Note: the PDK is modified. The flow below ran on ASAP7 with modified .lib files, in which the cells' delays, pin capacitances and power were randomly rescaled. The results are therefore not those of the original ASAP7. The other PDK files (.lef, .gds, wire RC) are unchanged.

**src/rtl/mips_pkg.sv**
```systemverilog
// Shared MIPS decode definitions: opcodes, control-word layout, ALUOp codes
// and the slot-B occupancy states used by the decode stage.
package mips_pkg;

    localparam logic [5:0] OPC_RTYPE = 6'h00;
    localparam logic [5:0] OPC_J     = 6'h02;
    localparam logic [5:0] OPC_BEQ   = 6'h04;
    localparam logic [5:0] OPC_ADDI  = 6'h08;
    localparam logic [5:0] OPC_LW    = 6'h23;
    localparam logic [5:0] OPC_SW    = 6'h2B;

    // Control word: {RegDst,ALUSrc,MemtoReg,RegWrite,MemRead,MemWrite,Branch,ALUOp[1:0]}
    localparam int CTRL_W        = 9;
    localparam int CTRL_REGDST   = 8;
    localparam int CTRL_ALUSRC   = 7;
    localparam int CTRL_MEMTOREG = 6;
    localparam int CTRL_REGWRITE = 5;
    localparam int CTRL_MEMREAD  = 4;
    localparam int CTRL_MEMWRITE = 3;
    localparam int CTRL_BRANCH   = 2;
    localparam int CTRL_ALUOP_HI = 1;
    localparam int CTRL_ALUOP_LO = 0;

    localparam logic [1:0] ALUOP_MEM   = 2'b00;
    localparam logic [1:0] ALUOP_BEQ   = 2'b01;
    localparam logic [1:0] ALUOP_RTYPE = 2'b10;

    typedef enum logic [1:0] {
        B_EMPTY = 2'd0,
        B_FRESH = 2'd1,
        B_HELD  = 2'd2
    } b_state_e;

    function automatic logic [31:0] sign_ext16(input logic [15:0] v);
        return {{16{v[15]}}, v};
    endfunction

endpackage

```
**src/rtl/main_decoder.sv**
```systemverilog
// Combinational opcode-to-control-word decoder. Opcodes outside the supported
// set (including j, which needs no datapath control here) produce an all-zero word.
module main_decoder
    import mips_pkg::*;
(
    input  logic [5:0]        opcode,
    output logic [CTRL_W-1:0] ctrl
);

    always_comb begin
        ctrl = '0;
        unique case (opcode)
            OPC_RTYPE: begin
                ctrl[CTRL_REGDST]                  = 1'b1;
                ctrl[CTRL_REGWRITE]                = 1'b1;
                ctrl[CTRL_ALUOP_HI:CTRL_ALUOP_LO]  = ALUOP_RTYPE;
            end
            OPC_LW: begin
                ctrl[CTRL_ALUSRC]                  = 1'b1;
                ctrl[CTRL_MEMTOREG]                = 1'b1;
                ctrl[CTRL_REGWRITE]                = 1'b1;
                ctrl[CTRL_MEMREAD]                 = 1'b1;
                ctrl[CTRL_ALUOP_HI:CTRL_ALUOP_LO]  = ALUOP_MEM;
            end
            OPC_SW: begin
                ctrl[CTRL_ALUSRC]                  = 1'b1;
                ctrl[CTRL_MEMWRITE]                = 1'b1;
                ctrl[CTRL_ALUOP_HI:CTRL_ALUOP_LO]  = ALUOP_MEM;
            end
            OPC_BEQ: begin
                ctrl[CTRL_BRANCH]                  = 1'b1;
                ctrl[CTRL_ALUOP_HI:CTRL_ALUOP_LO]  = ALUOP_BEQ;
            end
            OPC_ADDI: begin
                ctrl[CTRL_ALUSRC]                  = 1'b1;
                ctrl[CTRL_REGWRITE]                = 1'b1;
                ctrl[CTRL_ALUOP_HI:CTRL_ALUOP_LO]  = ALUOP_MEM;
            end
            OPC_J:   ctrl = '0;
            default: ctrl = '0;
        endcase
    end

endmodule

```
**src/rtl/id_stage.sv**
```systemverilog
// MIPS decode stage: slot A addresses the register file, slot B aligns its
// one-cycle read latency, repairs write/read collisions and feeds the ID/EX bundle.
module id_stage
    import mips_pkg::*;
#(
    parameter int              PC_W   = 32,
    parameter logic [PC_W-1:0] RST_PC = '0
) (
    input  logic              clk,
    input  logic              rst,
    input  logic              if_valid,
    input  logic [31:0]       if_instr,
    input  logic [PC_W-1:0]   if_pc,
    output logic              id_ready,
    output logic [4:0]        read1,
    output logic [4:0]        read2,
    input  logic [31:0]       data1,
    input  logic [31:0]       data2,
    input  logic              wb_reg_write,
    input  logic [4:0]        wb_write_reg,
    input  logic [31:0]       wb_write_data,
    input  logic              ex_hold,
    input  logic              flush,
    output logic              ex_valid,
    output logic [PC_W-1:0]   ex_pc,
    output logic [31:0]       ex_rs_val,
    output logic [31:0]       ex_rt_val,
    output logic [31:0]       ex_imm,
    output logic [4:0]        ex_rs,
    output logic [4:0]        ex_rt,
    output logic [4:0]        ex_rd,
    output logic [CTRL_W-1:0] ex_ctrl
);

    logic              a_valid_q, a_valid_d;
    logic [31:0]       a_instr_q, a_instr_d;
    logic [PC_W-1:0]   a_pc_q, a_pc_d;

    b_state_e          b_state_q, b_state_d;
    logic [PC_W-1:0]   b_pc_q, b_pc_d;
    logic [4:0]        b_rs_q, b_rs_d;
    logic [4:0]        b_rt_q, b_rt_d;
    logic [4:0]        b_rd_q, b_rd_d;
    logic [15:0]       b_imm16_q, b_imm16_d;
    logic [CTRL_W-1:0] b_ctrl_q, b_ctrl_d;
    logic [31:0]       b_rs_val_q, b_rs_val_d;
    logic [31:0]       b_rt_val_q, b_rt_val_d;
    logic              b_byp1_q, b_byp1_d;
    logic              b_byp2_q, b_byp2_d;

    logic              ex_valid_q, ex_valid_d;
    logic [PC_W-1:0]   ex_pc_q, ex_pc_d;
    logic [31:0]       ex_rs_val_q, ex_rs_val_d;
    logic [31:0]       ex_rt_val_q, ex_rt_val_d;
    logic [31:0]       ex_imm_q, ex_imm_d;
    logic [4:0]        ex_rs_q, ex_rs_d;
    logic [4:0]        ex_rt_q, ex_rt_d;
    logic [4:0]        ex_rd_q, ex_rd_d;
    logic [CTRL_W-1:0] ex_ctrl_q, ex_ctrl_d;

    logic [4:0]        a_rs, a_rt;
    logic [CTRL_W-1:0] a_ctrl;
    logic              b_occupied;
    logic              load_use;
    logic              a_move;
    logic              a_accept;
    logic              a_byp1, a_byp2;
    logic              wb_hits_rs, wb_hits_rt;
    logic [31:0]       rs_res, rt_res;

    assign a_rs = a_instr_q[25:21];
    assign a_rt = a_instr_q[20:16];

    main_decoder u_main_decoder (
        .opcode (a_instr_q[31:26]),
        .ctrl   (a_ctrl)
    );

    assign read1 = a_valid_q ? a_rs : 5'd0;
    assign read2 = a_valid_q ? a_rt : 5'd0;

    assign b_occupied = (b_state_q != B_EMPTY);

    assign load_use = a_valid_q && b_occupied && b_ctrl_q[CTRL_MEMREAD] &&
                      (b_rt_q != 5'd0) && ((a_rs == b_rt_q) || (a_rt == b_rt_q));

    // A advances whenever B is free or B issues this edge; the hazard holds it back.
    assign a_move   = a_valid_q && !load_use && (!b_occupied || !ex_hold) && !flush;
    assign id_ready = !(load_use || (ex_hold && a_valid_q && b_occupied));
    assign a_accept = if_valid && id_ready && !flush;

    assign a_byp1 = wb_reg_write && (wb_write_reg == a_rs) && (a_rs != 5'd0);
    assign a_byp2 = wb_reg_write && (wb_write_reg == a_rt) && (a_rt != 5'd0);

    assign wb_hits_rs = wb_reg_write && (wb_write_reg == b_rs_q) && (b_rs_q != 5'd0);
    assign wb_hits_rt = wb_reg_write && (wb_write_reg == b_rt_q) && (b_rt_q != 5'd0);

    // The register file output is only trustworthy in the cycle right after the
    // A->B move; after that, B relies on its own latched copy.
    always_comb begin
        rs_res = data1;
        if (b_rs_q == 5'd0) begin
            rs_res = '0;
        end else if ((b_state_q == B_HELD) || b_byp1_q) begin
            rs_res = b_rs_val_q;
        end

        rt_res = data2;
        if (b_rt_q == 5'd0) begin
            rt_res = '0;
        end else if ((b_state_q == B_HELD) || b_byp2_q) begin
            rt_res = b_rt_val_q;
        end
    end

    always_comb begin
        a_valid_d = a_valid_q;
        a_instr_d = a_instr_q;
        a_pc_d    = a_pc_q;

        if (flush) begin
            a_valid_d = 1'b0;
        end else if (a_accept) begin
            a_valid_d = 1'b1;
            a_instr_d = if_instr;
            a_pc_d    = if_pc;
        end else if (a_move) begin
            a_valid_d = 1'b0;
        end
    end

    always_comb begin
        b_state_d  = b_state_q;
        b_pc_d     = b_pc_q;
        b_rs_d     = b_rs_q;
        b_rt_d     = b_rt_q;
        b_rd_d     = b_rd_q;
        b_imm16_d  = b_imm16_q;
        b_ctrl_d   = b_ctrl_q;
        b_rs_val_d = b_rs_val_q;
        b_rt_val_d = b_rt_val_q;
        b_byp1_d   = b_byp1_q;
        b_byp2_d   = b_byp2_q;

        if (flush) begin
            b_state_d = B_EMPTY;
        end else if (a_move) begin
            b_state_d  = B_FRESH;
            b_pc_d     = a_pc_q;
            b_rs_d     = a_rs;
            b_rt_d     = a_rt;
            b_rd_d     = a_instr_q[15:11];
            b_imm16_d  = a_instr_q[15:0];
            b_ctrl_d   = a_ctrl;
            b_byp1_d   = a_byp1;
            b_byp2_d   = a_byp2;
            b_rs_val_d = a_byp1 ? wb_write_data : '0;
            b_rt_val_d = a_byp2 ? wb_write_data : '0;
        end else if (b_occupied && ex_hold) begin
            // Latch resolved operands and keep snooping writeback while stalled.
            b_state_d  = B_HELD;
            b_byp1_d   = 1'b0;
            b_byp2_d   = 1'b0;
            b_rs_val_d = wb_hits_rs ? wb_write_data : rs_res;
            b_rt_val_d = wb_hits_rt ? wb_write_data : rt_res;
        end else if (b_occupied) begin
            b_state_d = B_EMPTY;
        end
    end

    always_comb begin
        ex_valid_d  = ex_valid_q;
        ex_pc_d     = ex_pc_q;
        ex_rs_val_d = ex_rs_val_q;
        ex_rt_val_d = ex_rt_val_q;
        ex_imm_d    = ex_imm_q;
        ex_rs_d     = ex_rs_q;
        ex_rt_d     = ex_rt_q;
        ex_rd_d     = ex_rd_q;
        ex_ctrl_d   = ex_ctrl_q;

        if (flush) begin
            ex_valid_d = 1'b0;
        end else if (!ex_hold) begin
            ex_valid_d  = b_occupied;
            ex_pc_d     = b_pc_q;
            ex_rs_val_d = rs_res;
            ex_rt_val_d = rt_res;
            ex_imm_d    = sign_ext16(b_imm16_q);
            ex_rs_d     = b_rs_q;
            ex_rt_d     = b_rt_q;
            ex_rd_d     = b_rd_q;
            ex_ctrl_d   = b_ctrl_q;
        end
    end

    always_ff @(posedge clk or negedge rst) begin
        if (!rst) begin
            a_valid_q   <= 1'b0;
            a_instr_q   <= '0;
            a_pc_q      <= '0;
            b_state_q   <= B_EMPTY;
            b_pc_q      <= '0;
            b_rs_q      <= '0;
            b_rt_q      <= '0;
            b_rd_q      <= '0;
            b_imm16_q   <= '0;
            b_ctrl_q    <= '0;
            b_rs_val_q  <= '0;
            b_rt_val_q  <= '0;
            b_byp1_q    <= 1'b0;
            b_byp2_q    <= 1'b0;
            ex_valid_q  <= 1'b0;
            ex_pc_q     <= RST_PC;
            ex_rs_val_q <= '0;
            ex_rt_val_q <= '0;
            ex_imm_q    <= '0;
            ex_rs_q     <= '0;
            ex_rt_q     <= '0;
            ex_rd_q     <= '0;
            ex_ctrl_q   <= '0;
        end else begin
            a_valid_q   <= a_valid_d;
            a_instr_q   <= a_instr_d;
            a_pc_q      <= a_pc_d;
            b_state_q   <= b_state_d;
            b_pc_q      <= b_pc_d;
            b_rs_q      <= b_rs_d;
            b_rt_q      <= b_rt_d;
            b_rd_q      <= b_rd_d;
            b_imm16_q   <= b_imm16_d;
            b_ctrl_q    <= b_ctrl_d;
            b_rs_val_q  <= b_rs_val_d;
            b_rt_val_q  <= b_rt_val_d;
            b_byp1_q    <= b_byp1_d;
            b_byp2_q    <= b_byp2_d;
            ex_valid_q  <= ex_valid_d;
            ex_pc_q     <= ex_pc_d;
            ex_rs_val_q <= ex_rs_val_d;
            ex_rt_val_q <= ex_rt_val_d;
            ex_imm_q    <= ex_imm_d;
            ex_rs_q     <= ex_rs_d;
            ex_rt_q     <= ex_rt_d;
            ex_rd_q     <= ex_rd_d;
            ex_ctrl_q   <= ex_ctrl_d;
        end
    end

    assign ex_valid  = ex_valid_q;
    assign ex_pc     = ex_pc_q;
    assign ex_rs_val = ex_rs_val_q;
    assign ex_rt_val = ex_rt_val_q;
    assign ex_imm    = ex_imm_q;
    assign ex_rs     = ex_rs_q;
    assign ex_rt     = ex_rt_q;
    assign ex_rd     = ex_rd_q;
    assign ex_ctrl   = ex_ctrl_q;

endmodule

```
**config.mk**
```make
export PLATFORM = asap7
export DESIGN_NAME = id_stage
export DESIGN_NICKNAME = d
export VERILOG_FILES = /design/src/rtl/mips_pkg.sv /design/src/rtl/main_decoder.sv /design/src/rtl/id_stage.sv
export SDC_FILE = /design/constraint.sdc
export NUM_CORES = 1
export LEC_CHECK = 0
export BUFFER_PORTS_ARGS = -buffer_cell BUFx4_ASAP7_75t_R
export CAP_MARGIN = 40
export CORE_MARGIN = 2
export CORE_UTILIZATION = 49
export CORNER = TC
export CTS_CLUSTER_DIAMETER = 10
export DETAILED_ROUTE_END_ITERATION = 8
export PLACE_DENSITY = 0.72
export RECOVER_POWER = 50
export SYNTH_ARGS = -nofsm -noshare
export SYNTH_HDL_FRONTEND = slang
export SYNTH_SLANG_ARGS = --single-unit
export TC_NLDM_LIB_FILES = /design/modified/asap7sc7p5t_AO_RVT_TT_nldm_211120.lib /design/modified/asap7sc7p5t_INVBUF_RVT_TT_nldm_220122.lib /design/modified/asap7sc7p5t_OA_RVT_TT_nldm_211120.lib /design/modified/asap7sc7p5t_SIMPLE_RVT_TT_nldm_211120.lib /design/modified/asap7sc7p5t_SEQ_RVT_TT_nldm_220123.lib
```
**constraint.sdc**
```tcl
# times in ps, capacitances in fF
create_clock -name clk -period 556 [get_ports clk]
set_input_delay 27.8 -clock clk [delete_from_list [all_inputs] [get_ports clk]]
set_output_delay 27.8 -clock clk [all_outputs]
set_load 0.5 [all_outputs]
```
**asap7_excerpts/config.mk**
```make
# Excerpt of asap7/config.mk
# The design's config.mk overrides what is set with ?=.
export DONT_USE_CELLS          = *x1p*_ASAP7* *xp*_ASAP7*
export DONT_USE_CELLS          += SDF* ICG*
export IO_PLACER_H             ?= M4
export IO_PLACER_V             ?= M5
export MIN_ROUTING_LAYER       ?= M2
export MIN_CLK_ROUTING_LAYER   ?= M4
export MAX_ROUTING_LAYER       ?= M7
```
**asap7_excerpts/tech.lef**
```lef
# Excerpt of asap7/lef/asap7_tech_1x_201209.lef
LAYER M1
  TYPE ROUTING ;
  DIRECTION VERTICAL ;
  PITCH 0.036 ;
  WIDTH 0.018 ;
END M1
LAYER M2
  TYPE ROUTING ;
  DIRECTION HORIZONTAL ;
  WIDTH 0.018 ;
  PITCH 0.045 0.036 ;
END M2
LAYER M3
  TYPE ROUTING ;
  DIRECTION VERTICAL ;
  PITCH 0.036 ;
  WIDTH 0.018 ;
END M3
LAYER M4
  TYPE ROUTING ;
  DIRECTION HORIZONTAL ;
  PITCH 0.048 ;
  WIDTH 0.024 ;
END M4
LAYER M5
  TYPE ROUTING ;
  DIRECTION VERTICAL ;
  PITCH 0.048 ;
  WIDTH 0.024 ;
END M5
LAYER M6
  TYPE ROUTING ;
  DIRECTION HORIZONTAL ;
  PITCH 0.064 ;
  WIDTH 0.032 ;
END M6
LAYER M7
  TYPE ROUTING ;
  DIRECTION VERTICAL ;
  PITCH 0.064 ;
  WIDTH 0.032 ;
  TYPE ROUTING ;
  DIRECTION VERTICAL ;
END M7
# Excerpt of asap7/lef/asap7sc7p5t_28_R_1x_220121a.lef
SITE asap7sc7p5t
  CLASS CORE ;
  SIZE 0.054 BY 0.270 ;
END asap7sc7p5t
```
**asap7_excerpts/setRC.tcl**
```tcl
# Excerpt of asap7/setRC.tcl
# kohm/um and fF/um, for estimates until the routed wires are extracted.
set_layer_rc -layer M2 -resistance 4.62311E-02 -capacitance 1.84542E-01
set_layer_rc -layer M3 -resistance 3.63251E-02 -capacitance 1.53955E-01
set_layer_rc -layer M4 -resistance 2.03083E-02 -capacitance 1.89434E-01
set_layer_rc -layer M5 -resistance 1.93005E-02 -capacitance 1.71593E-01
set_layer_rc -layer M6 -resistance 1.18619E-02 -capacitance 1.76146E-01
set_layer_rc -layer M7 -resistance 1.25311E-02 -capacitance 1.47030E-01
set_wire_rc -signal -resistance 3.23151E-02 -capacitance 1.73323E-01
set_wire_rc -clock -resistance 5.13971E-02 -capacitance 1.44549E-01
```
**asap7_excerpts/modified/cells.lib**
```liberty
/* modified .lib (not the original values) */
/* Excerpt of the modified library that the flow read. It holds, for a selection of cell families,
   the type with the most total area after synthesis of the first run. Some cells of the worst setup
   path after synthesis of the first run are included. Delay tables are given for some arcs of that
   path, cut to the rows and columns near its slews and loads. Of an arc's conditions, only those
   that set its delay on the path are kept. The other tables are samples, cut to their first index
   points. All files have the units and conditions of the first. Other cells, attributes and tables
   are omitted. */
/* /design/modified/asap7sc7p5t_AO_RVT_TT_nldm_211120.lib (modified) */
library (asap7sc7p5t_AO_RVT_TT_nldm_211120) {
  delay_model : table_lookup;
  capacitive_load_unit (1,ff);
  leakage_power_unit : "1pW";
  time_unit : "1ps";
  voltage_unit : "1V";
  nom_voltage : 0.7;
  lu_table_template (delay_template_7x7_x1) {
    variable_1 : input_net_transition;
    variable_2 : total_output_net_capacitance;
  }
  power_lut_template (power_template_7x7_x1) {
    variable_1 : input_transition_time;
    variable_2 : total_output_net_capacitance;
  }
  cell (AO21x1_ASAP7_75t_R) {
    area : 0.08748;
    leakage_power () {
      value : 174.72;
    }
    pin (Y) {
      direction : output;
      function : "(A1 * A2) + (B)";
      internal_power () {
        related_pin : "B";
        when : "(!A1 * !A2)";
        rise_power (power_template_7x7_x1) {
          index_1 ("5, 10, 20");
          index_2 ("0.72, 1.44");
          values ( \
            "0.093997, 0.0977672", \
            "0.0901282, 0.0936854", \
            "0.0863375, 0.0893355" \
          );
        }
      }
    }
    pin (A1) {
      direction : input;
      capacitance : 0.67835;
    }
    pin (A2) {
      direction : input;
      capacitance : 0.695424;
    }
    pin (B) {
      direction : input;
      capacitance : 0.696299;
    }
  }
  cell (AOI21x1_ASAP7_75t_R) {
    area : 0.11664;
    pin (Y) {
      direction : output;
      function : "(!A1 * !B) + (!A2 * !B)";
      timing () {
        related_pin : "B";
        timing_sense : negative_unate;
        timing_type : combinational;
        when : "(A1 * !A2)";
        cell_rise (delay_template_7x7_x1) {
          index_1 ("5, 10, 20");
          index_2 ("0.36, 0.72, 1.44");
          values ( \
            "9.41813, 10.9954, 14.0916", \
            "11.026, 12.5769, 15.7292", \
            "13.9925, 15.9222, 19.1777" \
          );
        }
      }
    }
    pin (A1) {
      direction : input;
      capacitance : 1.35727;
    }
    pin (A2) {
      direction : input;
      capacitance : 1.17521;
    }
    pin (B) {
      direction : input;
      capacitance : 1.38393;
    }
  }
}
/* /design/modified/asap7sc7p5t_INVBUF_RVT_TT_nldm_220122.lib (modified) */
library (asap7sc7p5t_INVBUF_RVT_TT_nldm_211120) {
  lu_table_template (delay_template_7x7_x1) {
    variable_1 : input_net_transition;
    variable_2 : total_output_net_capacitance;
  }
  cell (BUFx2_ASAP7_75t_R) {
    area : 0.0729;
    leakage_power () {
      value : 286.495;
    }
    pin (Y) {
      direction : output;
      function : "A";
    }
    pin (A) {
      direction : input;
      capacitance : 0.523593;
    }
  }
  cell (BUFx3_ASAP7_75t_R) {
    area : 0.08748;
    pin (Y) {
      direction : output;
      function : "A";
      timing () {
        related_pin : "A";
        timing_sense : positive_unate;
        timing_type : combinational;
        cell_fall (delay_template_7x7_x1) {
          index_1 ("10, 20, 40");
          index_2 ("2.88, 5.76, 11.52");
          values ( \
            "27.559, 32.5936, 41.5349", \
            "32.4768, 37.4836, 46.198", \
            "40.9472, 46.12, 55.0945" \
          );
        }
      }
    }
    pin (A) {
      direction : input;
      capacitance : 0.616998;
    }
  }
  cell (INVx1_ASAP7_75t_R) {
    area : 0.04374;
    leakage_power () {
      value : 101.294;
    }
    pin (Y) {
      direction : output;
      function : "!A";
      timing () {
        related_pin : "A";
        timing_sense : negative_unate;
        timing_type : combinational;
        cell_rise (delay_template_7x7_x1) {
          index_1 ("5, 10, 20");
          index_2 ("0.72, 1.44, 2.88");
          values ( \
            "7.52879, 10.727, 16.9773", \
            "9.4823, 12.6613, 18.8711", \
            "12.6366, 16.6428, 23.0694" \
          );
        }
      }
    }
    pin (A) {
      direction : input;
      capacitance : 0.68812;
    }
  }
}
/* /design/modified/asap7sc7p5t_OA_RVT_TT_nldm_211120.lib (modified) */
library (asap7sc7p5t_OA_RVT_TT_nldm_211120) {
  lu_table_template (delay_template_7x7_x1) {
    variable_1 : input_net_transition;
    variable_2 : total_output_net_capacitance;
  }
  power_lut_template (power_template_7x7_x1) {
    variable_1 : input_transition_time;
    variable_2 : total_output_net_capacitance;
  }
  cell (OA21x2_ASAP7_75t_R) {
    area : 0.10206;
    leakage_power () {
      value : 428.551;
    }
    pin (Y) {
      direction : output;
      function : "(A1 * B) + (A2 * B)";
      timing () {
        related_pin : "A1";
        timing_sense : positive_unate;
        timing_type : combinational;
        cell_rise (delay_template_7x7_x1) {
          index_1 ("5, 10, 20");
          index_2 ("1.44, 2.88, 5.76");
          values ( \
            "25.0315, 29.4081, 37.0044", \
            "26.8364, 31.21, 38.7969", \
            "30.7648, 35.072, 42.6722" \
          );
        }
      }
      internal_power () {
        related_pin : "B";
        when : "(!A1 * A2)";
        rise_power (power_template_7x7_x1) {
          index_1 ("5, 10");
          index_2 ("1.44, 2.88");
          values ( \
            "0.159618, 0.167331", \
            "0.156215, 0.163696" \
          );
        }
      }
    }
    pin (A1) {
      direction : input;
      capacitance : 0.571325;
    }
    pin (A2) {
      direction : input;
      capacitance : 0.602438;
    }
    pin (B) {
      direction : input;
      capacitance : 0.589834;
    }
  }
}
/* /design/modified/asap7sc7p5t_SIMPLE_RVT_TT_nldm_211120.lib (modified) */
library (asap7sc7p5t_SIMPLE_RVT_TT_nldm_211120) {
  lu_table_template (delay_template_7x7_x1) {
    variable_1 : input_net_transition;
    variable_2 : total_output_net_capacitance;
  }
  cell (AND3x1_ASAP7_75t_R) {
    area : 0.08748;
    leakage_power () {
      value : 244.847;
    }
    pin (Y) {
      direction : output;
      function : "(A * B * C)";
    }
    pin (A) {
      direction : input;
      capacitance : 0.648731;
    }
    pin (B) {
      direction : input;
      capacitance : 0.608317;
    }
    pin (C) {
      direction : input;
      capacitance : 0.607519;
    }
  }
  cell (AND5x1_ASAP7_75t_R) {
    area : 0.11664;
    pin (Y) {
      direction : output;
      function : "(A * B * C * D * E)";
      timing () {
        related_pin : "C";
        timing_sense : positive_unate;
        timing_type : combinational;
        cell_fall (delay_template_7x7_x1) {
          index_1 ("20, 40, 80");
          index_2 ("5.76, 11.52, 23.04");
          values ( \
            "38.6752, 55.5914, 89.2376", \
            "44.7233, 61.6469, 95.3136", \
            "53.9169, 70.7878, 104.441" \
          );
        }
      }
    }
    pin (A) {
      direction : input;
      capacitance : 0.566999;
    }
    pin (B) {
      direction : input;
      capacitance : 0.514428;
    }
    pin (C) {
      direction : input;
      capacitance : 0.513407;
    }
    pin (D) {
      direction : input;
      capacitance : 0.51499;
    }
    pin (E) {
      direction : input;
      capacitance : 0.555526;
    }
  }
  cell (NAND2x1_ASAP7_75t_R) {
    area : 0.08748;
    leakage_power () {
      value : 212.579;
    }
    pin (Y) {
      direction : output;
      function : "(!A) + (!B)";
      timing () {
        related_pin : "A";
        timing_sense : negative_unate;
        timing_type : combinational;
        cell_rise (delay_template_7x7_x1) {
          index_1 ("5, 10");
          index_2 ("0.72, 1.44, 2.88");
          values ( \
            "9.23562, 11.8738, 17.0193", \
            "10.7623, 13.4871, 18.6154" \
          );
        }
      }
    }
    pin (A) {
      direction : input;
      capacitance : 1.18822;
    }
    pin (B) {
      direction : input;
      capacitance : 1.1884;
    }
  }
  cell (NOR2x1_ASAP7_75t_R) {
    area : 0.08748;
    leakage_power () {
      value : 225.673;
    }
    pin (Y) {
      direction : output;
      function : "(!A * !B)";
      timing () {
        related_pin : "A";
        timing_sense : negative_unate;
        timing_type : combinational;
        cell_rise (delay_template_7x7_x1) {
          index_1 ("5, 10");
          index_2 ("0.72, 1.44, 2.88");
          values ( \
            "10.6356, 13.8507, 20.1845", \
            "12.3586, 15.5991, 21.9659" \
          );
        }
      }
    }
    pin (A) {
      direction : input;
      capacitance : 1.07146;
    }
    pin (B) {
      direction : input;
      capacitance : 1.08838;
    }
  }
  cell (OR4x1_ASAP7_75t_R) {
    area : 0.10206;
    leakage_power () {
      value : 127.911;
    }
    pin (Y) {
      direction : output;
      function : "(A) + (B) + (C) + (D)";
      timing () {
        related_pin : "C";
        timing_sense : positive_unate;
        timing_type : combinational;
        cell_fall (delay_template_7x7_x1) {
          index_1 ("10, 20");
          index_2 ("0.72, 1.44");
          values ( \
            "37.0221, 41.0928", \
            "39.0437, 43.1296" \
          );
        }
      }
    }
    pin (A) {
      direction : input;
      capacitance : 0.739257;
    }
    pin (B) {
      direction : input;
      capacitance : 0.6843;
    }
    pin (C) {
      direction : input;
      capacitance : 0.679243;
    }
    pin (D) {
      direction : input;
      capacitance : 0.703368;
    }
  }
  cell (TIEHIx1_ASAP7_75t_R) {
    area : 0.04374;
    leakage_power () {
      value : 1.63091;
    }
    pin (H) {
      direction : output;
      function : "1";
    }
  }
  cell (XOR2x2_ASAP7_75t_R) {
    area : 0.16038;
    leakage_power () {
      value : 550.378;
    }
    pin (Y) {
      direction : output;
      function : "(A * !B) + (!A * B)";
      timing () {
        related_pin : "A";
        timing_sense : positive_unate;
        timing_type : combinational;
        when : "!B";
        cell_rise (delay_template_7x7_x1) {
          index_1 ("5, 10, 20");
          index_2 ("1.44, 2.88");
          values ( \
            "27.3248, 31.959", \
            "28.7558, 33.3868", \
            "31.409, 36.0184" \
          );
        }
      }
    }
    pin (A) {
      direction : input;
      capacitance : 1.07738;
    }
    pin (B) {
      direction : input;
      capacitance : 1.13728;
    }
  }
}
/* /design/modified/asap7sc7p5t_SEQ_RVT_TT_nldm_220123.lib (modified) */
library (asap7sc7p5t_SEQ_RVT_TT_nldm_220123) {
  lu_table_template (delay_template_7x7) {
    variable_1 : input_net_transition;
    variable_2 : total_output_net_capacitance;
  }
  power_lut_template (passive_power_template_7x1) {
    variable_1 : input_transition_time;
  }
  cell (DFFASRHQNx1_ASAP7_75t_R) {
    area : 0.37908;
    leakage_power () {
      value : 747.357;
    }
    pin (QN) {
      direction : output;
      function : "IQN";
      timing () {
        related_pin : "CLK";
        timing_sense : non_unate;
        timing_type : rising_edge;
        cell_fall (delay_template_7x7) {
          index_1 ("5, 10, 20");
          index_2 ("0.72, 1.44, 2.88");
          values ( \
            "57.0248, 63.365, 73.2655", \
            "58.8903, 65.2451, 75.1505", \
            "62.5499, 68.9064, 78.8138" \
          );
        }
      }
    }
    pin (CLK) {
      direction : input;
      capacitance : 0.430496;
      internal_power () {
        when : "(!D * !RESETN * !SETN * !QN)";
        rise_power (passive_power_template_7x1) {
          index_1 ("5, 10, 20");
          values ( \
            "0.146858, 0.145259, 0.142575" \
          );
        }
      }
    }
    pin (D) {
      direction : input;
      capacitance : 0.522361;
    }
    pin (RESETN) {
      direction : input;
      capacitance : 0.688005;
    }
    pin (SETN) {
      direction : input;
      capacitance : 1.00389;
    }
    ff (IQN,IQNN) {
      clear : "!SETN";
      clocked_on : "CLK";
      next_state : "!D";
      preset : "!RESETN";
    }
  }
}
```
The following results are with the modified .lib, not the original.
The excerpt's cells in the synthesized netlist of the first run

Instances and area:

| cell                          | number | total area (µm²) |
|---|---|---|
| DFFASRHQNx1                   | 326    | 123.580 |
| OA21x2                        | 136    | 13.880 |
| AO21x1                        | 153    | 13.384 |
| NOR2x1                        | 126    | 11.022 |
| BUFx2                         | 136    | 9.914 |
| NAND2x1                       | 113    | 9.885 |
| AOI21x1                       | 82     | 9.564 |
| INVx1                         | 214    | 9.360 |
| AND3x1                        | 88     | 7.698 |
| XOR2x2                        | 25     | 4.010 |
| BUFx3                         | 28     | 2.449 |
| OR4x1                         | 17     | 1.735 |
| AND5x1                        | 11     | 1.283 |
| TIEHIx1                       | 1      | 0.044 |
| types not in the excerpt (23) | 304    | 40.970 |
| total                         | 1760   | 258.780 |

Slew, load and delay along the worst setup path after synthesis of the first run

OpenSTA, ideal clock, no wires.

Path kind: reg2reg
Clock arrival at the launching flip-flop: 0.0 ps

Arcs:

| cell        | pins      | edge in and out | input transition (ps) | fanout | output load (fF) | arc delay (ps) |
|---|---|---|---|---|---|---|
| DFFASRHQNx1 | CLK -> QN | rise -> fall    | 0.0                   | 1      | 0.62             | 54.3 |
| BUFx3       | A -> Y    | fall -> fall    | 22.1                  | 8      | 7.99             | 41.8 |
| AND5x1      | C -> Y    | fall -> fall    | 30.1                  | 1      | 1.18             | 28.3 |
| BUFx6f      | A -> Y    | fall -> fall    | 11.1                  | 8      | 6.48             | 27.9 |
| OR4x1       | C -> Y    | fall -> fall    | 16.2                  | 1      | 0.70             | 38.1 |
| AO21x2      | B -> Y    | fall -> fall    | 14.3                  | 5      | 4.94             | 37.8 |
| BUFx6f      | A -> Y    | fall -> fall    | 24.4                  | 10     | 5.72             | 33.2 |
| BUFx3       | A -> Y    | fall -> fall    | 15.5                  | 10     | 7.81             | 38.4 |
| BUFx3       | A -> Y    | fall -> fall    | 29.4                  | 10     | 5.89             | 41.8 |
| AND3x1      | B -> Y    | fall -> fall    | 24.3                  | 1      | 1.38             | 21.0 |
| AOI21x1     | B -> Y    | fall -> rise    | 11.7                  | 1      | 0.52             | 12.3 |

Arrival time: 374.8 ps
Data required time: 525.9 ps
Path slack: 151.1 ps

The following results are with the modified .lib, not the original.
==> results of run 1 <==
==> routing by layer <==
metal,up-vias,share of wire [%]
M6,0,0
M1,7415,-
M2,11211,34
M7,-,0
M4,251,13
M3,1515,49
M5,2,4.2
==> worst min-delay path by stage <==
stage / from / endpoint / slack [ps] / depth (start not counted)
floorplan: rst / a_instr_q[0]$_DFFE_PN0P_ / 5 / 0
global placement: rst / ex_pc[8]$_DFFE_PN0P_ / 60 / 1
detailed placement: rst / ex_rs_val[19]$_DFFE_PN0P_ / 63 / 1
CTS: if_pc[13] / a_pc_q[13]$_DFFE_PN0P_ / 0.01 / 5
global route: if_pc[4] / a_pc_q[4]$_DFFE_PN0P_ / 1 / 5
finish: if_pc[4] / a_pc_q[4]$_DFFE_PN0P_ / 2 / 5
==> logic make-up after synthesis <==
kind of cell | Yosys count | share of synthesized area [%]
buf+inv | 398 | 9.409
compound gates | 574 | 26.00
xor+xnor | 29 | 1.797
flops | 326 | 47.75
other cells | 1 | 0.01690
simple gates | 432 | 15.03
==> synthesized netlist by cell type (4+ instances only) <==
cell                     instances  area, um2
AND3x1_ASAP7_75t_R              88      7.698
AO221x1_ASAP7_75t_R             29      4.228
XOR2x2_ASAP7_75t_R              25      4.010
OR5x1_ASAP7_75t_R                4     0.4666
AOI211x1_ASAP7_75t_R            19      3.324
BUFx6f_ASAP7_75t_R              12      1.750
OAI21x1_ASAP7_75t_R             15      1.750
AOI22x1_ASAP7_75t_R             17      2.479
NAND2x1_ASAP7_75t_R            113      9.885
OA31x2_ASAP7_75t_R              15      3.281
AND4x1_ASAP7_75t_R               8     0.8165
OR3x1_ASAP7_75t_R               16      1.400
OAI22x1_ASAP7_75t_R             43      6.269
INVx1_ASAP7_75t_R              214      9.360
AO211x2_ASAP7_75t_R             13      3.033
AND5x1_ASAP7_75t_R              11      1.283
AOI21x1_ASAP7_75t_R             82      9.564
OA21x2_ASAP7_75t_R             136      13.88
OR4x1_ASAP7_75t_R               17      1.735
BUFx4f_ASAP7_75t_R               7     0.8165
AO21x1_ASAP7_75t_R             153      13.38
OA211x2_ASAP7_75t_R             49      5.715
BUFx2_ASAP7_75t_R              136      9.914
AND2x2_ASAP7_75t_R              45      3.937
DFFASRHQNx1_ASAP7_75t_R        326      123.6
XNOR2x2_ASAP7_75t_R              4     0.6415
BUFx3_ASAP7_75t_R               28      2.449
NOR2x1_ASAP7_75t_R             126      11.02
==> registers in the layout, summed over array words and instances, names as in the netlist, 16 cells and up <==
register and count:
ex_pc 32, a_pc_q 32, ex_rt_val 32, a_instr_q 32, b_rs_val_q 32, b_rt_val_q 32
ex_rs_val 32, ex_imm 16, b_pc_q 32
==> layout make-up <==
class | count | area [um2]
inverters | 215 | 9.419
repair buffers | 763 | 66.54
flip-flops and latches | 326 | 123.6
clock buffers | 30 | 8.004
fillers | 2579 | 180.1
well taps | 168 | 4.899
multi-input cells | 1035 | 110.8
clock inverters | 7 | 1.633
tie cells | 326 | 14.26
==> per-stage QoR <==
| stage | instance area, um2 | util [%] |
|---|---|---|
| global placement | 301.4 | 58.04 |
| floorplan | 273.0 | - |
| finish | 339.2 | 65.31 |
| CTS | 339.6 | 65.40 |
| global route | 339.2 | 65.31 |
| detailed placement | 301.4 | 58.04 |
==> tightest hold or removal path, delay by kind of cell <==
family	cells	cell delay [ps]
buffers and inverters	4	102
AOI/OAI and AO/OA	1	21
==> power breakdown <==
part	internal, mW	switching [mW]
Sequential	0.443	0.129
Combinational	0.323	0.327
Clock	0.204	0.258
Total	0.970	0.714
==> reports/metrics.json, run 1 <==
{
  "grt": {
    "number_of_global_route_vias_before_repair": 18851,
    "grt.m4_usage_pct": 3.882,
    "grt.overflow.total": 0,
    "grt_max_degree": 137,
    "use_m2_pct": 24.90,
    "grt.total_usage_pct": 11.28,
    "busiest_layer": "M2",
    "grt_first_pass_wirelength_mm": 10.72,
    "globalRoutem3Util_pct": 23.42
  },
  "drt": {
    "drt-m2-wl_mm": 2.359,
    "routed_wl_mm": 7.032,
    "ant_nets": 0,
    "drt_pass1_iterations": 5,
    "detail_route.drc_violations": 0,
    "drt-initial-drc-count": 601,
    "detailroute.wirelength.m4_um": 904,
    "routed_via_density": 7.106,
    "m3RoutedLength_mm": 3.471,
    "total_via_count_in_the_routed_design": 20394,
    "wire_per_inst_um": 2.450
  },
  "critical_path": {
    "worst-endpoint-arrival_ps": 644,
    "rr_worst_depth": 7,
    "timing.critical_path.max_delay_family": "compound AO/OA/AOI/OAI gates",
    "cp.required_ps": 663,
    "regToRegStartpoint": "b_rt_q[4]$_DFFE_PN0P_",
    "cp_slowest_stage_delay_ps": 105,
    "path_common_cell": "AO21x2_ASAP7_75t_R",
    "startpoint_type": "register",
    "ordered_cell_list_for_the_critical_path": "XOR2x2 -> OR5x1 -> AO21x2 -> AO21x2 -> BUFx3 -> OAI22x1 -> BUFx2",
    "critPathLaunch": "b_rt_q[4]$_DFFE_PN0P_",
    "worstSetupPathType": "reg2reg",
    "cp_num_buf_inv": 2,
    "path_max_fanout": 23,
    "critical_path.endpoint_type": "register",
    "critical_path_cell_count": 7,
    "worst-r2r-setup-slack_ps": 19,
    "timing.critical_path.to": "b_rt_val_q[3]$_DFFE_PN0P_",
    "slowest_stage": "DFFASRHQNx1_ASAP7_75t_R",
    "crit-reg2reg-capture": "b_rt_val_q[3]$_DFFE_PN0P_"
  },
  "floorplanning": {
    "ioPinCount": 335,
    "die_w_um": 26.98,
    "rows": 84,
    "die_height_um": 26.98,
    "die-area_um2": 727.9,
    "fp.coreArea_um2": 519.3,
    "initial_core_util_pct": 49.83
  },
  "clock_network": {
    "cts_inserted_buffers": 21,
    "tritoncts": "built",
    "clock-sinks": 326,
    "htree_num_levels": 1,
    "clock_latency_ps": 129,
    "clk_pin_slew_worst_paths_ps": 25,
    "root_buffer": "BUFx8_ASAP7_75t_R",
    "postCtsHoldBufs": 391,
    "clockBufferDepth": 3,
    "postCtsSetupBuffers": 0
  },
  "timing": {
    "report.final.hold_viol_count": 0,
    "final.setup.tns_ps": 0,
    "max_freq_mhz": 1863,
    "setup_viol": 0,
    "final_period_minus_worst_setup_slack_ps": 536.8,
    "fin_skew_ps": 12.33,
    "unrepaired_setup_endpoints_after_global_routing": "no",
    "min_period_over_period_pct": 96.54,
    "final_max_slew_viol_count": 341,
    "worst_pin_slew_ps": 575.3,
    "slew_headroom_pct": -79.79,
    "fin_ws_ps": 19.21,
    "hold-worst-slack_ps": 2.438
  },
  "yosys": {
    "syn-mean-instance-area_um2": 0.1470,
    "post_synthesis_sequential_element_count": 326,
    "synth.yosys.seq_area_share_pct": 47.75,
    "commonest_register_cell_after_synthesis": "DFFASRHQNx1_ASAP7_75t_R",
    "synth_area_um2": 258.8,
    "synth-async-reset-ratio_pct": 100.0,
    "synth.yosys.warnings": 1,
    "synth_cell_types": 37,
    "syn-instance-count": 1760
  },
  "place": {
    "dpl_worst_slack_ps": 67.93,
    "place.port_buffers": 334,
    "globalplace.congestion": 0.5742,
    "dp_cells": 2439,
    "dpl.hpwl_mm": 4.789
  },
  "run_status": {
    "run_status": "finished, violations left",
    "failed_checks": "max-slew violations"
  },
  "power": {
    "ir_drop_v": 0.002075,
    "power.leakage_nw": 536.5,
    "power_mw": 1.684,
    "pwr_density_cell_mw_per_mm2": 4965
  },
  "final_layout": {
    "final_cell_count_no_fill": 2870,
    "syn_to_final_growth_pct": 31.06,
    "diodes": 0,
    "final_net_count": 2859,
    "post_route_cells_drive_above_1_share_pct": 40.49,
    "commonest_non_fill_non_tap_cell_in_the_layout": "BUFx2_ASAP7_75t_R",
    "layout.cells.most_common_list": "405 x BUFx2_ASAP7_75t_R, 332 x BUFx4_ASAP7_75t_R, 326 x DFFASRHQNx1_ASAP7_75t_R, 326 x TIEHIx1_ASAP7_75t_R, 214 x INVx1_ASAP7_75t_R"
  },
  "job": {
    "timing.max_cap.violations": 0
  },
  "worst_hold_path": {
    "hp-class": "in2reg"
  }
}
Power figures use the tool's default switching activity.
==> run 2, diff against run 1 <==
Settings changed: BUFFER_PORTS_ARGS -buffer_cell BUFx4_ASAP7_75t_R to -buffer_cell BUFx3_ASAP7_75t_R, CORE_UTILIZATION 49 to 58, PLACE_DENSITY 0.72 to 0.83.
The following results are with the modified .lib, not the original.
==> run 2 against run 1 <==
  * The run still ends with max-slew violations unresolved
  * Maximum frequency down 0.22%
  * Clock power decreased by 4.3%
  * Hold slack gained 4.3 ps
  * Non-clock buffer count is 307 higher
  * Power increased by 2.2%
  * Flip-flop and latch count is the same
  * Routed wire length rose by 17%
  * Global-route usage is 2.3 points higher
  * Core utilization rose by 16 points
  * Via count is 14% higher
  * Register-to-register slack gained 4 ps
  * Sequential power is 1% higher
  * Critical endpoint is now id_ready
  * Largest cell class unchanged
==> reports/metrics.json, run 2 (synthesized netlist as in run 1, its figures left out) <==
{
  "final_layout": {
    "multi_input_area_um2": 110.8,
    "layout.cells.most_common_list": "712 x BUFx2_ASAP7_75t_R, 354 x BUFx3_ASAP7_75t_R, 326 x DFFASRHQNx1_ASAP7_75t_R, 326 x TIEHIx1_ASAP7_75t_R, 214 x INVx1_ASAP7_75t_R",
    "final_net_count": 3184,
    "finish.utilization_pct": 81.31,
    "num-fill-cells": 1667,
    "finish.instance_area_um2": 356.0,
    "post_route_cells_drive_above_1_share_pct": 47.05,
    "diodes": 0,
    "seqCellArea_um2": 123.6,
    "commonest_non_fill_non_tap_cell_in_the_layout": "BUFx2_ASAP7_75t_R",
    "syn_to_final_growth_pct": 37.57
  },
  "grt": {
    "grt.total_usage_pct": 13.60,
    "grt_max_degree": 144,
    "grt.overflow.total": 0,
    "number_of_global_route_vias_before_repair": 20300,
    "grt_first_pass_wirelength_mm": 11.29
  },
  "power": {
    "internal_power_mw": 0.9740,
    "ir_drop_v": 0.002337,
    "share_comb_of_total_power_pct": 40.6,
    "clkPwrFrac_pct": 25.7,
    "seq_power_share_pct": 33.7,
    "power_switching_share_pct": 43.35,
    "switchingPower_mw": 0.7457,
    "power.leakage_nw": 570.7,
    "power_mw": 1.720,
    "pwr_density_cell_mw_per_mm2": 4832
  },
  "drt": {
    "drt_pass1_iterations": 4,
    "total_via_count_in_the_routed_design": 23341,
    "ant_nets": 0,
    "routed_via_density": 7.315,
    "drt-initial-drc-count": 576,
    "wire_per_inst_um": 2.572,
    "detail_route.drc_violations": 0,
    "routed_wl_mm": 8.207
  },
  "critical_path": {
    "critical_path.endpoint_type": "primary output",
    "worst-endpoint-arrival_ps": 510,
    "rr_worst_depth": 9,
    "startpoint_type": "register",
    "regToRegStartpoint": "b_rt_q[3]$_DFFE_PN0P_",
    "worst-r2r-setup-slack_ps": 23,
    "worstSetupPathType": "reg2out",
    "critPathLaunch": "b_rt_q[3]$_DFFE_PN0P_",
    "path_max_fanout": 27,
    "cp.required_ps": 528
  },
  "timing": {
    "final_max_slew_viol_count": 377,
    "worst_pin_slew_ps": 477.6,
    "report.final.hold_viol_count": 0,
    "fin_skew_ps": 11.65,
    "slew_headroom_pct": -49.26,
    "max_freq_mhz": 1859,
    "setup_viol": 0,
    "min_period_over_period_pct": 96.76,
    "final_period_minus_worst_setup_slack_ps": 538.0,
    "final.setup.tns_ps": 0
  },
  "worst_hold_path": {
    "hp-class": "in2reg",
    "worstHoldStart": "if_pc[10]",
    "whs_path_depth": 6
  },
  "clock_network": {
    "clk_pin_slew_worst_paths_ps": 22,
    "htree_num_levels": 2,
    "clock_latency_ps": 146,
    "cts_inserted_buffers": 39,
    "tritoncts": "built",
    "clockBufferDepth": 3,
    "clock-sinks": 326,
    "root_buffer": "BUFx4_ASAP7_75t_R"
  },
  "floorplanning": {
    "die_height_um": 25.12,
    "ioPinCount": 335,
    "die-area_um2": 631.1,
    "initial_core_util_pct": 59.10,
    "rows": 77,
    "fp.coreArea_um2": 437.8,
    "die_w_um": 25.12
  },
  "run_status": {
    "failed_checks": "max-slew violations",
    "run_status": "finished, violations left"
  },
  "place": {
    "dpl.hpwl_mm": 4.702,
    "globalplace.congestion": 0.5939,
    "place.port_buffers": 334,
    "placed_area_um2": 297.2
  },
  "job": {
    "timing.max_cap.violations": 0
  }
}
[run 2: cell types whose count changed in the layout (fill, tap and decap cells not counted), moves of 2 or more]
cell,previous run,this run
BUFx3_ASAP7_75t_R,20,354
BUFx6f_ASAP7_75t_R,8,13
BUFx4_ASAP7_75t_R,332,5
INVx2_ASAP7_75t_R,2,4
BUFx2_ASAP7_75t_R,405,712
BUFx16f_ASAP7_75t_R,21,0
BUFx8_ASAP7_75t_R,6,44
INVx3_ASAP7_75t_R,2,4
[run 2: critical path, cell delays in order (launching register included)]
cell,delay [ps]
DFFASRHQNx1_ASAP7_75t_R,103
XOR2x2_ASAP7_75t_R,50
OR5x1_ASAP7_75t_R,47
AO21x2_ASAP7_75t_R,40
BUFx3_ASAP7_75t_R,58
AND2x2_ASAP7_75t_R,37
BUFx3_ASAP7_75t_R,25
[run 2: per-layer routing]
layer,vias up,global-route usage (%),share of wire (%),routed length [um]
M1,8075,-,-,-
M2,12293,28.67,27,2239
M3,2597,28.37,51,4180
M4,372,5.608,17,1396
M5,2,4.015,4.8,390
M6,2,0,0,0
M7,-,0,0.012,1
[run 2: final timing paths]
path	to
setup / recovery	id_ready
hold / removal	a_pc_q[10]$_DFFE_PN0P_
setup reg to reg	b_rt_val_q[28]$_DFFE_PN0P_
hold reg to reg	ex_rs_val[18]$_DFFE_PN0P_
max in group asynchronous	b_imm16_q[6]$_DFFE_PN0P_
min in group asynchronous	ex_pc[17]$_DFFE_PN0P_
[run 2: layout make-up]
type	count	area share (%)
inverters	215	2.646
tie cells	326	4.005
flip-flops and latches	326	34.71
clock inverters	7	0.1311
repair buffers	1070	23.63
well taps	154	1.261
multi-input cells	1035	31.13
clock buffers	58	2.490
[run 2: power groups by stage]
stage	Sequential, mW	Combinational (mW)	Clock [mW]
final	0.579	0.699	0.443
after CTS	0.572	0.652	0.438
after detailed placement	0.581	0.582	0
after global routing	0.585	0.729	0.465
after floorplan	0.550	0.440	0
after global placement	0.577	0.574	0
[run 2: timing repair]
item / 4_1_cts / 5_1_grt
endpoints found under the setup margin: 0 / 1
hold endpoints to repair: 343 / 108
setup buffers: 0 / 9
hold buffers: 503 / 173
[run 2: stage by stage]
stage / instances / hold WS (ps) / setup slack, ps
after global routing: 3191 / -1.739 / -2.444
after global placement: 2439 / 54.06 / 55.61
final: 3191 / 6.744 / 18.02
after CTS: 3007 / -43.06 / 6.030
after floorplan: 2085 / 4.733 / 151.1
after detailed placement: 2439 / 51.43 / 45.93
==> run 3, diff against run 2 <==
Settings changed: CORE_UTILIZATION 58 to 41, CTS_BUF_LIST from default to BUFx8_ASAP7_75t_R, PLACE_DENSITY 0.83 to default.
The following results are with the modified .lib, not the original.
==> run 3 against run 2 <==
  * Critical path type is now reg2reg
  * Setup slack better by 16 ps
  * Critical path depth up 1
  * Largest power group unchanged
  * Cell count down 6.3%
  * The flow finishes with violations (max-capacitance violations, max-slew violations)
  * Global-route usage down 3.4 points
  * Die area up 34%
==> reports/metrics.json, run 3 (synthesized netlist as in run 1, its figures left out) <==
{
  "critical_path": {
    "path_common_cell": "AO21x2_ASAP7_75t_R",
    "worst-endpoint-arrival_ps": 621,
    "startpoint_type": "register",
    "slowest_stage": "DFFASRHQNx1_ASAP7_75t_R",
    "cp_slowest_stage_delay_ps": 107,
    "worstSetupPathType": "reg2reg",
    "path_max_fanout": 21,
    "cp_num_buf_inv": 2,
    "critical_path.endpoint_type": "register",
    "timing.critical_path.max_delay_family": "compound AO/OA/AOI/OAI gates",
    "cp.required_ps": 655,
    "ordered_cell_list_for_the_critical_path": "XOR2x2 -> OR5x1 -> AO21x2 -> AO21x2 -> BUFx3 -> OAI22x1 -> BUFx2"
  },
  "run_status": {
    "failed_checks": "max-capacitance violations, max-slew violations",
    "run_status": "finished, violations left"
  },
  "power": {
    "power_switching_share_pct": 42.20,
    "clkPwrFrac_pct": 27.7,
    "pwr_density_cell_mw_per_mm2": 4948,
    "power.leakage_nw": 533.7,
    "internal_power_mw": 0.9727,
    "power_mw": 1.684,
    "share_comb_of_total_power_pct": 38.5,
    "ir_drop_v": 0.001387,
    "switchingPower_mw": 0.7107,
    "seq_power_share_pct": 33.8
  },
  "clock_network": {
    "htree_num_levels": 2,
    "clk_pin_slew_worst_paths_ps": 20,
    "clockBufferDepth": 3,
    "root_buffer": "BUFx8_ASAP7_75t_R",
    "postCtsSetupBuffers": 0,
    "clock-sinks": 326,
    "cts_inserted_buffers": 41,
    "postCtsHoldBufs": 449,
    "tritoncts": "built",
    "clock_latency_ps": 119
  },
  "final_layout": {
    "final_net_count": 2946,
    "post_route_cells_drive_above_1_share_pct": 42.21,
    "diodes": 0,
    "commonest_non_fill_non_tap_cell_in_the_layout": "BUFx2_ASAP7_75t_R",
    "finish.instance_area_um2": 340.3,
    "num-fill-cells": 3224,
    "syn_to_final_growth_pct": 31.52,
    "layout.cells.most_common_list": "479 x BUFx2_ASAP7_75t_R, 344 x BUFx3_ASAP7_75t_R, 326 x DFFASRHQNx1_ASAP7_75t_R, 326 x TIEHIx1_ASAP7_75t_R, 227 x INVx1_ASAP7_75t_R"
  },
  "worst_hold_path": {
    "hp-class": "in2reg"
  },
  "timing": {
    "final_max_slew_viol_count": 392,
    "setup_viol": 0,
    "min_period_over_period_pct": 93.93,
    "fin_skew_ps": 7.058,
    "report.final.hold_viol_count": 0,
    "final_period_minus_worst_setup_slack_ps": 522.2,
    "unrepaired_setup_endpoints_after_global_routing": "no",
    "final.setup.tns_ps": 0,
    "worst_pin_slew_ps": 764.9,
    "slew_headroom_pct": -139.0,
    "max_freq_mhz": 1915
  },
  "floorplanning": {
    "fp.coreArea_um2": 622.4,
    "initial_core_util_pct": 41.58,
    "ioPinCount": 335,
    "rows": 92,
    "die_w_um": 29.12,
    "die_height_um": 29.12,
    "die-area_um2": 848.1
  },
  "drt": {
    "drt_pass1_iterations": 4,
    "drt-initial-drc-count": 555,
    "total_via_count_in_the_routed_design": 20854,
    "routed_wl_mm": 7.409,
    "detail_route.drc_violations": 0,
    "wire_per_inst_um": 2.479,
    "routed_via_density": 6.977,
    "ant_nets": 0
  },
  "place": {
    "placed_area_um2": 298.0,
    "place.port_buffers": 334,
    "globalplace.congestion": 0.5506,
    "dpl.hpwl_mm": 4.974
  },
  "grt": {
    "grt_max_degree": 106,
    "grt.total_usage_pct": 10.22,
    "number_of_global_route_vias_before_repair": 19215,
    "grt_first_pass_wirelength_mm": 11.21,
    "grt.overflow.total": 0
  },
  "job": {
    "timing.max_cap.violations": 1
  }
}
-- run 3: path summary, 6_finish.rpt --
kind / startpoint / to / slack [ps] / depth (start not counted)
min in group asynchronous: rst / b_rs_q[4]$_DFFE_PN0P_ / 45 / 4
hold / removal: data2[18] / ex_rt_val[18]$_DFFE_PN0P_ / 6 / 6
setup reg to reg: b_rt_q[1]$_DFFE_PN0P_ / b_rt_val_q[27]$_DFFE_PN0P_ / 34 / 7
hold reg to reg: b_rs_val_q[15]$_DFFE_PN0P_ / b_rs_val_q[15]$_DFFE_PN0P_ / 63 / 1
setup / recovery: b_rt_q[1]$_DFFE_PN0P_ / b_rt_val_q[27]$_DFFE_PN0P_ / 34 / 7
max in group asynchronous: rst / b_rs_q[3]$_DFFE_PN0P_ / 364 / 4
-- run 3: layout make-up --
| cell class | instances | area [um2] | area share [%] |
|---|---|---|---|
| repair buffers | 830 | 66.62 | 19.57 |
| multi-input cells | 1035 | 110.8 | 32.56 |
| clock buffers | 53 | 9.273 | 2.725 |
| well taps | 184 | 5.365 | 1.576 |
| clock inverters | 20 | 1.006 | 0.2956 |
| tie cells | 326 | 14.26 | 4.190 |
| flip-flops and latches | 326 | 123.6 | 36.31 |
| inverters | 215 | 9.419 | 2.767 |
-- run 3: routing by layer --
layer / wire (um) / global-route usage [%] / vias to the layer above
M3: 3578 / 20.39 / 1321
M2: 2619 / 22.88 / 11660
M1: - / - / 7605
M7: 0 / 0 / -
M4: 877 / 3.949 / 268
M6: 0 / 0 / 0
M5: 334 / 2.865 / 0
-- run 3: per-stage QoR --
step	instances	hold slack, ps	util [%]	setup WS [ps]
final	2989	6.001	54.68	33.77
after global routing	2989	0.8271	54.68	11.66
after CTS	2984	0.02505	54.81	40.73
after detailed placement	2462	51.48	47.88	69.95
after global placement	2462	52.26	47.88	75.28
after floorplan	2085	4.733	-	151.1
-- run 3: power by group through the flow --
| stage | registers, mW | clock network [mW] | logic, mW |
|---|---|---|---|
| 3_3_place_gp | 0.576 | 0 | 0.586 |
| 3_5_place_dp | 0.577 | 0 | 0.590 |
| 6_report | 0.569 | 0.467 | 0.648 |
| 2_1_floorplan | 0.550 | 0 | 0.440 |
| 5_1_grt | 0.579 | 0.499 | 0.688 |
| 4_1_cts | 0.569 | 0.474 | 0.651 |
-- run 3: worst register-to-register path: stages, from the launching register on --
cell                     delay [ps]
DFFASRHQNx1_ASAP7_75t_R         107
XOR2x2_ASAP7_75t_R               54
OR5x1_ASAP7_75t_R                47
AO21x2_ASAP7_75t_R               51
AO21x2_ASAP7_75t_R               86
BUFx3_ASAP7_75t_R                90
OAI22x1_ASAP7_75t_R              33
BUFx2_ASAP7_75t_R                34
